$ cat config.mk
export PLATFORM = ihp-sg13g2
export DESIGN_NAME = stream_mux_rr
export DESIGN_NICKNAME = d
export VERILOG_FILES = /design/src/rtl/stream_mux_pkg.sv /design/src/rtl/rr_arbiter.sv /design/src/rtl/stream_mux_rr_chk.sv /design/src/rtl/stream_mux_rr.sv
export SDC_FILE = /design/constraint.sdc
export NUM_CORES = 1
export LEC_CHECK = 0
export ABC_AREA = 1
export BUFFER_PORTS_ARGS = -buffer_cell sg13g2_buf_4
export CAP_MARGIN = 40
export CORE_MARGIN = 24
export CORE_UTILIZATION = 50
export CTS_BUF_LIST = sg13g2_buf_8
export DETAILED_ROUTE_END_ITERATION = 7
export GPL_TIMING_DRIVEN = 1
export MAX_ROUTING_LAYER = Metal4
export PLACE_DENSITY_LB_ADDON = 0.08
export SLEW_MARGIN = 40
export SYNTH_ARGS = -nofsm -noshare
export SYNTH_HDL_FRONTEND = slang
export SYNTH_HIERARCHICAL = 1
export SYNTH_SLANG_ARGS = --single-unit
$ cat constraint.sdc
create_clock -name clk -period 2 [get_ports clk]
set_input_delay 0.4 -clock clk [delete_from_list [all_inputs] [get_ports clk]]
set_output_delay 0.4 -clock clk [all_outputs]
set_load 0.02 [all_outputs]
$ cat src/rtl/stream_mux_pkg.sv
// Shared types and constants for the round-robin stream multiplexer.
package stream_mux_pkg;

  typedef enum logic [0:0] {
    IDLE   = 1'b0,
    LOCKED = 1'b1
  } mux_state_e;

  localparam int MODE_RR   = 0;
  localparam int MODE_PRIO = 1;

endpackage

$ cat src/rtl/rr_arbiter.sv
// Combinational arbiter: round-robin starting after ptr, or fixed priority
// (lowest index first), via a rotated double-width request vector.
module rr_arbiter
  import stream_mux_pkg::*;
#(
  parameter int CHANNELS = 4,
  parameter int MODE     = MODE_RR,
  parameter int CW       = $clog2(CHANNELS)
) (
  input  logic [CHANNELS-1:0] req,
  input  logic [CW-1:0]       ptr,
  output logic [CW-1:0]       gnt_idx,
  output logic                gnt_any
);

  localparam logic [CW:0] CH_W = (CW+1)'(CHANNELS);

  logic [2*CHANNELS-1:0] dbl_s;
  logic [CHANNELS-1:0]   rot_s;
  logic [CW-1:0]         start_s;
  logic [CW-1:0]         off_s;
  logic [CW:0]           sum_s;

  // scan start: channel after the last grant, or channel 0 in priority mode
  always_comb begin
    start_s = {CW{1'b0}};
    if (MODE == MODE_PRIO) begin
      start_s = {CW{1'b0}};
    end else if (ptr >= CW'(CHANNELS-1)) begin
      start_s = {CW{1'b0}};
    end else begin
      start_s = ptr + CW'(1);
    end
  end

  // rotate, priority-encode, then undo the rotation modulo CHANNELS
  always_comb begin
    dbl_s = {req, req};
    rot_s = dbl_s[start_s +: CHANNELS];
    off_s = {CW{1'b0}};
    for (int i = CHANNELS-1; i >= 0; i--) begin
      off_s = rot_s[i] ? CW'(i) : off_s;
    end
    sum_s   = {1'b0, start_s} + {1'b0, off_s};
    gnt_idx = (sum_s >= CH_W) ? CW'(sum_s - CH_W) : CW'(sum_s);
    gnt_any = |req;
  end

endmodule

$ cat src/rtl/stream_mux_rr_chk.sv
// Handshake properties of the stream multiplexer output side.
module stream_mux_rr_chk #(
  parameter int WIDTH    = 32,
  parameter int CHANNELS = 4,
  parameter int CW       = $clog2(CHANNELS)
) (
  input logic                clk,
  input logic                rst_n,
  input logic [CHANNELS-1:0] in_ready,
  input logic                out_valid,
  input logic                out_ready,
  input logic                out_last,
  input logic [WIDTH-1:0]    out_data,
  input logic [CW-1:0]       out_chan
);

  a_onehot_ready: assert property (@(posedge clk) disable iff (!rst_n)
    $onehot0(in_ready));

  a_no_ready_when_full: assert property (@(posedge clk) disable iff (!rst_n)
    (out_valid && !out_ready) |-> (in_ready == {CHANNELS{1'b0}}));

  // a stalled beat must not change under the consumer
  a_hold_stalled: assert property (@(posedge clk) disable iff (!rst_n)
    (out_valid && !out_ready) |=> (out_valid && $stable(out_data)
                                   && $stable(out_last) && $stable(out_chan)));

endmodule

$ cat src/rtl/stream_mux_rr.sv
// N-channel valid/ready stream multiplexer with packet locking and a
// registered output stage; merges filter-engine lines onto one bus.
module stream_mux_rr
  import stream_mux_pkg::*;
#(
  parameter int WIDTH    = 32,
  parameter int CHANNELS = 4,
  parameter int MODE     = MODE_RR,
  parameter int CW       = $clog2(CHANNELS)
) (
  input  logic                      clk,
  input  logic                      rst_n,
  input  logic [CHANNELS*WIDTH-1:0] in_data,
  input  logic [CHANNELS-1:0]       in_valid,
  input  logic [CHANNELS-1:0]       in_last,
  output logic [CHANNELS-1:0]       in_ready,
  output logic [WIDTH-1:0]          out_data,
  output logic                      out_valid,
  output logic                      out_last,
  output logic [CW-1:0]             out_chan,
  input  logic                      out_ready
);

  mux_state_e            state_r;
  mux_state_e            state_nxt_s;
  logic [CW-1:0]         cur_r;
  logic [CW-1:0]         cur_nxt_s;
  logic [CW-1:0]         ptr_r;
  logic [CW-1:0]         ptr_nxt_s;
  logic [CW-1:0]         sel_s;
  logic [CHANNELS-1:0]   ready_s;
  logic                  accept_s;
  logic                  slot_free_s;
  logic [CW-1:0]         gnt_idx_s;
  logic                  gnt_any_s;
  logic [WIDTH-1:0]      data_r;
  logic                  valid_r;
  logic                  last_r;
  logic [CW-1:0]         chan_r;
  logic [WIDTH-1:0]      ch_data_s [CHANNELS];

  for (genvar i = 0; i < CHANNELS; i++) begin : g_unpack
    assign ch_data_s[i] = in_data[i*WIDTH +: WIDTH];
  end

  rr_arbiter #(
    .CHANNELS (CHANNELS),
    .MODE     (MODE),
    .CW       (CW)
  ) u_arb (
    .req     (in_valid),
    .ptr     (ptr_r),
    .gnt_idx (gnt_idx_s),
    .gnt_any (gnt_any_s)
  );

  assign slot_free_s = !valid_r || out_ready;

  // grant selection and packet-lock next state
  always_comb begin
    state_nxt_s = state_r;
    cur_nxt_s   = cur_r;
    ptr_nxt_s   = ptr_r;
    sel_s       = cur_r;
    ready_s     = {CHANNELS{1'b0}};
    accept_s    = 1'b0;
    case (state_r)
      IDLE: begin
        sel_s = gnt_idx_s;
        if (gnt_any_s && slot_free_s) begin
          ready_s[gnt_idx_s] = 1'b1;
          accept_s           = 1'b1;
          if (in_last[gnt_idx_s]) begin
            ptr_nxt_s = gnt_idx_s;
          end else begin
            state_nxt_s = LOCKED;
            cur_nxt_s   = gnt_idx_s;
          end
        end else begin
          accept_s = 1'b0;
        end
      end
      LOCKED: begin
        sel_s = cur_r;
        if (slot_free_s) begin
          ready_s[cur_r] = 1'b1;
          if (in_valid[cur_r]) begin
            accept_s = 1'b1;
            if (in_last[cur_r]) begin
              state_nxt_s = IDLE;
              ptr_nxt_s   = cur_r;
            end else begin
              state_nxt_s = LOCKED;
            end
          end else begin
            accept_s = 1'b0;
          end
        end else begin
          accept_s = 1'b0;
        end
      end
      default: begin
        state_nxt_s = IDLE;
      end
    endcase
  end

  // no channel is offered the slot while reset is held
  assign in_ready = rst_n ? ready_s : {CHANNELS{1'b0}};

  // FSM state and arbitration pointers; ptr resets so channel 0 goes first
  always_ff @(posedge clk or negedge rst_n) begin
    if (!rst_n) begin
      state_r <= IDLE;
      cur_r   <= {CW{1'b0}};
      ptr_r   <= CW'(CHANNELS-1);
    end else begin
      state_r <= state_nxt_s;
      cur_r   <= cur_nxt_s;
      ptr_r   <= ptr_nxt_s;
    end
  end

  // output register: load on accept, drain on out_ready, otherwise hold
  always_ff @(posedge clk or negedge rst_n) begin
    if (!rst_n) begin
      data_r  <= {WIDTH{1'b0}};
      valid_r <= 1'b0;
      last_r  <= 1'b0;
      chan_r  <= {CW{1'b0}};
    end else if (accept_s) begin
      data_r  <= ch_data_s[sel_s];
      valid_r <= 1'b1;
      last_r  <= in_last[sel_s];
      chan_r  <= sel_s;
    end else if (out_ready) begin
      valid_r <= 1'b0;
    end else begin
      valid_r <= valid_r;
    end
  end

  assign out_data  = data_r;
  assign out_valid = valid_r;
  assign out_last  = last_r;
  assign out_chan  = chan_r;

  stream_mux_rr_chk #(
    .WIDTH    (WIDTH),
    .CHANNELS (CHANNELS),
    .CW       (CW)
  ) u_chk (
    .clk       (clk),
    .rst_n     (rst_n),
    .in_ready  (in_ready),
    .out_valid (out_valid),
    .out_ready (out_ready),
    .out_last  (out_last),
    .out_data  (out_data),
    .out_chan  (out_chan)
  );

endmodule

# After elaboration in Yosys (flattened, before gate mapping)
# Cells that the tools add are included.
dict set report word_totals {
  out_inout_bits 40
  reg_bits 41
  input_bits 139
}
dict set report op_classes {
  n_addsub 3
  n_bitwise 3
  reduce_logical 9
  shifts 1
  mux 44
  eq_ne 5
  order_cmp 8
}
# cell n
set ops {}
lappend ops {{binary-select mux 32 bit (select 2 bit)} 1}
lappend ops {{two-way mux 32 bit} 2}
lappend ops {{two-way mux 2 bit} 11}
lappend ops {{two-way mux 1 bit} 16}
lappend ops {{two-way mux 4 bit} 3}
lappend ops {{less-than comparator 2 x 3 -> 1 bit (second input constant)} 3}
lappend ops {{binary-select mux 1 bit (select 2 bit)} 4}
lappend ops {{case mux 2 bit (2 select lines)} 2}
lappend ops {{case mux 4 bit (2 select lines)} 1}
lappend ops {{indexed part select 8 x 3 -> 4 bit} 1}
lappend ops {{greater-or-equal comparator 3 bit (second input constant)} 2}
lappend ops {{inequality test 2 x 1 -> 1 bit (second input constant)} 3}
lappend ops {{AND reduction 5 bit} 1}
lappend ops {{demux 1 bit (select 2 bit)} 2}
lappend ops {{greater-or-equal comparator 2 x 1 -> 1 bit (second input constant)} 2}
lappend ops {{inequality test 2 bit (second input constant)} 2}
lappend ops {{case mux 1 bit (2 select lines)} 2}
lappend ops {{OR reduction 4 bit} 1}
lappend ops {{adder 2 x 2 -> 3 bit} 1}
lappend ops {{logical AND 1 bit} 3}
lappend ops {{NOT 2 -> 3 bit} 1}
lappend ops {{AND reduction 3 bit} 1}
lappend ops {{adder 2 x 1 -> 2 bit (second input constant)} 1}
lappend ops {{greater-or-equal comparator 2 bit (second input constant)} 1}
lappend ops {{5 further kinds} 6}

# Depth between registers and ports, before layout
# Gate-level depths: netlist (run 1).
dict set report depth {
  ltp_word 17
  depth_mapped 24
  mapped_depth_nobuf 21
}

# Hierarchy
# Netlist (run 1), hierarchy kept.
# mod cells_per_inst area_per_inst_um2 n_inst
set modules_own_cells {}
lappend modules_own_cells {stream_mux_rr 475 5660.9 1}
lappend modules_own_cells {rr_arbiter 50 417.3 1}

# Worst setup path before layout (run 1)
# Ideal clock, no wire load.
dict set report synth_path {
  kind {input -> output}
  startpoint {input port in_valid[1]}
  endpoint {output port in_ready[0]}
  cell_stages 12
  arrival_time_ns 1.353
  slack_ns 0.247
  t_required_ns 1.600
  path_cell_list {inv_1 -> nand2_1 -> nand2_1 -> nand2_1 -> nand2_1 -> nand2b_1 -> nand2_2 -> nand2_2 -> xnor2_1 -> inv_1 -> nand3_1 -> a21oi_1}
}
dict set report synth_between {
  elab_chain_cells 15
  elab_cells_between_ends 19
  classes_between {2 x add/sub; 3 x order compare; 1 x shift; 10 x mux; 3 x reduce/logical}
}
# element line
set synth_lines {}
lappend synth_lines {{start: declaration} stream_mux_rr.sv:14} ;# input logic [CHANNELS-1:0] in_valid,
lappend synth_lines {{indexed part select 8 x 3 -> 4 bit *} rr_arbiter.sv:39} ;# rot_s = dbl_s[start_s +: CHANNELS];
lappend synth_lines {{two-way mux 2 bit (3 in a row)} rr_arbiter.sv:42} ;# off_s = rot_s[i] ? CW'(i) : off_s;
lappend synth_lines {{two-way mux 2 bit *} rr_arbiter.sv:42}
lappend synth_lines {{adder 2 x 2 -> 3 bit *} rr_arbiter.sv:44} ;# sum_s = {1'b0, start_s} + {1'b0, off_s};
lappend synth_lines {{greater-or-equal comparator 3 bit / subtractor 2 x 1 -> 2 bit (equally long branches)} rr_arbiter.sv:45} ;# gnt_idx = (sum_s >= CH_W) ? CW'(sum_s - CH_W) : CW'(sum_s);
lappend synth_lines {{two-way mux 2 bit *} rr_arbiter.sv:45}
lappend synth_lines {{via gnt_idx_s[0]} stream_mux_rr.sv:34} ;# logic [CW-1:0] gnt_idx_s;
lappend synth_lines {{less-than comparator 2 x 3 -> 1 bit (not written as such) / greater-or-equal comparator 2 x 1 -> 1 bit (equally long branches)} stream_mux_rr.sv:71} ;# ready_s[gnt_idx_s] = 1'b1;
lappend synth_lines {{logical AND 1 bit (not written as such)} stream_mux_rr.sv:71}
lappend synth_lines {{two-way mux 1 bit (not written as such)} stream_mux_rr.sv:71}
lappend synth_lines {{demux 1 bit (select 2 bit) *} stream_mux_rr.sv:71}
lappend synth_lines {{two-way mux 4 bit *} stream_mux_rr.sv:70} ;# if (gnt_any_s && slot_free_s) begin
lappend synth_lines {{case mux 4 bit (2 select lines) *} stream_mux_rr.sv:67} ;# case (state_r)
lappend synth_lines {{two-way mux 4 bit *} stream_mux_rr.sv:109} ;# assign in_ready = rst_n ? ready_s : {CHANNELS{1'b0}};
lappend synth_lines {{end: declaration} stream_mux_rr.sv:16} ;# output logic [CHANNELS-1:0] in_ready,
# Mark *: on every way through the listed nets, which the timed path passes. The rest lies on a longest branch.

# Final worst setup path (run 1)
dict set report layout_path {
  startpoint {input port in_valid[2]}
  endpoint {output port in_ready[0]}
}
# Same word-level chain as after synthesis.

==> impl_metrics.ini, run 1 <==
[timing]
layout_setup_ws_ns = -0.137
final_max_slew_viol_count = 0
fmax_mhz = 468
worst_pin_slew_ns = 0.276
drv_fanout = 0
post-route-min-period_ns = 2.14
fin_crit_sh = 1.07
skew_ns = 0.00311
relSlewSlack = 0.890
final_hold_viol_count = 0
rsz0062_at_grt = yes
finalSetupViolations = 5

[placed_design]
place_worst_setup_slack_ns = -0.113
dp.final_hpwl_um = 16100
gp_congestion = 0.770
numPortBuffers = 178

[logic_synthesis]
netlist_area_um2 = 6080
ys_seq_area_frac = 0.330
netlist_instances = 525
ys_warn_count = 4
synth_top_area_share = 0.330
ys_seq_elements = 41
ys_types = 23
netlist_top_cells_area = dfrbpq_1 (33%), nand2_1 (21%), o21ai_1 (11%)
avgSynthCellArea_um2 = 11.6
synth_top_area_cell = dfrbpq_1
synthesis.nets = 664

[cts]
cts_tree = built
cts_buffer_depth = 2
htree_levels = 3
clk_latency_ns = 0.17
cts.clk_slew.worst_paths_ns = 0.03
cts_sinks = 41
clock_tree.root_cell = buf_8
numCtsBuffers = 9
cts_hold_buf = 0

[routing]
antenna_left = 0
wl_per_cell_um = 26.1
firstDrtPassIters = 5
dr_total_vias = 4266
remaining_drc_errors = 0
avgViaCountPerCell = 5.57
drtIter0Drc = 311
wl_um = 20000

[flow_run]
max_cap_viol_count = 0

[finish]
antennaDiodeCount = 0
area_growth_pct = 55.3
layout_common_cells = buf_4 (184), nand2_1 (162), o21ai_1 (74)
final_common_cell = buf_4
layout.nets = 900
drive_gt1_frac = 0.363

[floorplanning]
tapCellCount = 0
io_pins = 179
die_x_um = 158
dieArea_um2 = 25000
die_y_um = 158
core_area_um2 = 11600
std_cell_rows = 28
start_util = 0.522

[worst_setup_path]
worstSetupPathType = primary input to primary output
required_ns = 1.60
timing.reg2reg.setup_slack_ns = 0
reg2reg_depth = 19
critical_path.max_fanout = 4
cpPeakStageDelay_ns = 0.14
path_buf_inv = 5
critPathCaptureType = primary output
cpMostUsedCell = nand2_2
r2r_start = ptr_r[0]
cp-start-kind = primary input
crit_chain = buf_4, inv_1, nand2_1, nand2_2, nand2_2, nand2_2, nand2b_2, nand2_2, nand2_2, xnor2_1, buf_2, inv_4, nand3_1, a21oi_2, buf_8
reg2reg_to = out_data[15]
cp.arrival_ns = 1.74
slowest_stage = nand2b_2
critPathTopFamily = simple AND/OR/NAND/NOR gates

[hold_path]
holdPathEnd = out_data[22]
min_from = out_data[22]
worstHoldPathCells = 2
hp-class = register to register

[run_status]
failed_checks = negative setup slack
status = finished, violations left

[global_route]
grt_overflow_total = 0
grt_pass1_vias = 4117
grt_usage = 0.143
grt_max_degree = 9
grt_pass1_wl_um = 28300
grt_antenna_before_repair = 0
logic make-up after synthesis:
kind of cell / after synthesis / synth area share
simple gates: 281 / 0.351
xor+xnor: 3 / 0.00716
buf+inv: 85 / 0.131
flops: 41 / 0.330
compound gates: 115 / 0.181
cell usage after synthesis, drive strengths merged:
cell      n
dfrbpq   41
a22oi     1
o21ai    74
and2      1
nand3    19
nor2b     1
nand4     3
nand2b    4
nor2     70
buf      30
xor2      1
a21oi    40
xnor2     2
inv      55
nand2   183
what timing repair did:
action | in CTS | in global routing
endpoints found under the setup margin | 27 | 38
setup buffers | 7 | 16
pin swaps | 5 | 21
hold endpoints to repair | 0 | 0
gates resized for setup | 6 | 50
how the worst max path moves through the flow:
stage | startpoint | end | slack, ns | cells after the start
floorplan | in_valid[1] | in_ready[0] | 0.25 | 12
global route | ptr_r[0] | in_ready[1] | -0.21 | 13
CTS | ptr_r[0] | in_ready[0] | 0.0004 | 16
detailed placement | in_valid[2] | out_data[25] | -0.11 | 20
finish | in_valid[2] | in_ready[0] | -0.14 | 15
global placement | in_valid[3] | out_data[25] | -0.003 | 21
flip-flops by register name (all words and copies together), names as in the netlist:
register	cells
ptr_r	2
state_r	1
out_data	32
out_valid	1
out_last	1
cur_r	2
out_chan	2
stage by stage:
step	setup TNS, ns	hold slack, ns	util	instance area, um2	instances
finish	-0.476	0.295	0.811	9440	766
global route	-2.44	0.312	0.811	9440	766
floorplan	0	0.266	-	6080	525
detailed placement	-1.68	0.287	0.753	8760	729
CTS	0	0.296	0.781	9090	752
global placement	-0.00559	0.277	0.753	8760	729
worst register-to-register path: cells and delay by family (launching register included):
family                    cells  stage delay (ns)
buffers and inverters         5             0.46
and+or+nand+nor              10             0.75
AOI/OAI and AO/OA             2             0.12
DFF                           1             0.19
xor gates and xnor gates      2             0.35
layout make-up:
cell class              instances  area [um2]
flip-flops and latches         41        2010
repair buffers                255        3470
fillers                       522        2200
clock buffers                   9         212
inverters                      55         345
multi-input cells             399        3360
clock inverters                 7        38.1
metal layers:
metal   GRT usage  routed length (um)  vias to the layer above
Metal5          -                   0                        -
Metal4    0.00408                1400                        0
Metal3      0.154                8370                      221
Metal2      0.267               10300                     1884
Metal1          -                   -                     2161
Power of run 1 is not shown: default switching activity piles up to over one toggle a cycle in this logic, so the estimate is an artifact.
==> run 2: changes to the inputs <==
REMOVE_ABC_BUFFERS = 1   (was not set)
==> impl_metrics.ini, run 2 (same netlist as run 1, synthesis figures left out) <==
[worst_setup_path]
worstSetupPathType = register to primary output
critical_path.max_fanout = 8
r2r_start = ptr_r[0]
timing.reg2reg.setup_slack_ns = 0.11
slowest_stage = dfrbpq_2
reg2reg_to = out_data[1]
critPathCaptureType = primary output
critPathTopFamily = simple AND/OR/NAND/NOR gates
cpPeakStageDelay_ns = 0.19
crit_end = in_ready[2]
cp.arrival_ns = 1.59
crit_start = ptr_r[0]
path_depth = 13
cpMostUsedCell = nand2_2
required_ns = 1.60
reg2reg_depth = 19
cp-start-kind = register
path_buf_inv = 4
crit_chain = inv_4, xnor2_1, nand2_1, nand2_2, nand2b_1, nand2_2, nand2_2, xnor2_1, buf_2, inv_4, nand3_1, a21oi_2, buf_8

[timing]
relSlewSlack = 0.906
worst_pin_slew_ns = 0.236
fmax_mhz = 503
rsz0062_at_grt = yes
fin_crit_sh = 0.993
final_hold_viol_count = 0
skew_ns = 0.00219
finalSetupViolations = 0
tns_ns = 0
final_max_slew_viol_count = 0
post-route-min-period_ns = 1.99
drv_fanout = 0

[global_route]
grt_antenna_before_repair = 0
grt_pass1_vias = 4088
grt_usage = 0.139
grt_max_degree = 9
grt_pass1_wl_um = 27500
grt_overflow_total = 0

[placed_design]
dp.final_hpwl_um = 15900
gp_congestion = 0.723
numPortBuffers = 178

[floorplanning]
io_pins = 179
dieArea_um2 = 25000
std_cell_rows = 28
die_x_um = 158
tapCellCount = 0
start_util = 0.522
die_y_um = 158
core_area_um2 = 11600

[finish]
drive_gt1_frac = 0.334
largest_reg_flops = 32
area_growth_pct = 52.8
antennaDiodeCount = 0
final_common_cell = buf_4
layout_common_cells = buf_4 (177), nand2_1 (165), o21ai_1 (74)
layout.nets = 898
nFillCells = 537

[routing]
avgViaCountPerCell = 5.33
remaining_drc_errors = 0
wl_metal2_um = 9590
wl_um = 18800
wl_per_cell_um = 24.6
antenna_left = 0
drtIter0Drc = 284
route.metal4.wl_um = 1050
wl_metal3_um = 8160
firstDrtPassIters = 4
dr_total_vias = 4070

[cts]
cts.clk_slew.worst_paths_ns = 0.03
clk_latency_ns = 0.17
clock_tree.root_cell = buf_8
cts_tree = built
numCtsBuffers = 9
cts_hold_buf = 0
cts_sinks = 41
cts_buffer_depth = 2
htree_levels = 3

[run_status]
status = completed

[flow_run]
max_cap_viol_count = 0

[hold_path]
hp-class = register to register
[run 2: cell types whose count changed in the layout (fill, tap and decap cells not counted), moves of 2 or more]
cell     previous run  this run
a21oi_1            28        26
a21oi_2            12        14
buf_1              40        53
buf_2              15        10
buf_4             184       177
buf_8              25        22
nand2_1           162       165
nand2_2            21        18
nor2_1             64        69
nor2_2              6         1
[run 2: how the worst min path moves through the flow]
stage                     cells after the start           to         from
after detailed placement                      2     ptr_r[1]     ptr_r[1]
final                                         2     ptr_r[1]     ptr_r[1]
after CTS                                     2     ptr_r[1]     ptr_r[1]
after global placement                        2     ptr_r[0]     ptr_r[0]
after floorplan                               2     ptr_r[0]     ptr_r[0]
after global routing                          2  out_data[4]  out_data[4]
[run 2: timing repair]
action | CTS | global route
setup buffers | 0 | 11
resized for setup | 1 | 25
pin swaps | 0 | 13
setup endpoints to repair | 4 | 37
[run 2: area by class of cell]
| cell class | instances | area (um2) | share of cell area |
|---|---|---|---|
| Clock inverter | 7 | 38.1 | 0.00410 |
| Inverter | 55 | 341 | 0.0367 |
| Multi-Input combinational cell | 399 | 3330 | 0.359 |
| Sequential cell | 41 | 2010 | 0.216 |
| Timing Repair Buffer | 253 | 3350 | 0.361 |
| Clock buffer | 9 | 212 | 0.0229 |
[run 2: layer usage]
metal | global-route usage | share of wire | vias up
Metal3 | 0.152 | 0.43 | 142
Metal4 | 0.00760 | 0.056 | 0
Metal5 | - | 0 | -
Metal2 | 0.253 | 0.51 | 1772
Metal1 | - | - | 2156
[run 2: worst register-to-register path: cells and delay by family (launching register included)]
kind	cells	stage delay [ns]
DFF	1	0.19
AOI/OAI and AO/OA	3	0.23
buffers and inverters	4	0.42
and+or+nand+nor	11	0.75
xor gates and xnor gates	1	0.17
[run 2: per-stage QoR]
stage	hold slack, ns	cells	area (um2)	util	worst slack (ns)
2_1_floorplan	0.266	495	5610	-	-0.958
3_3_place_gp	0.276	737	8840	0.760	0.0457
3_5_place_dp	0.279	737	8840	0.760	-0.0261
4_1_cts	0.288	753	9090	0.781	0.0345
5_1_grt	0.311	764	9290	0.798	-0.105
6_report	0.289	764	9290	0.798	0.0134
Power of run 2 is left out for the same reason.
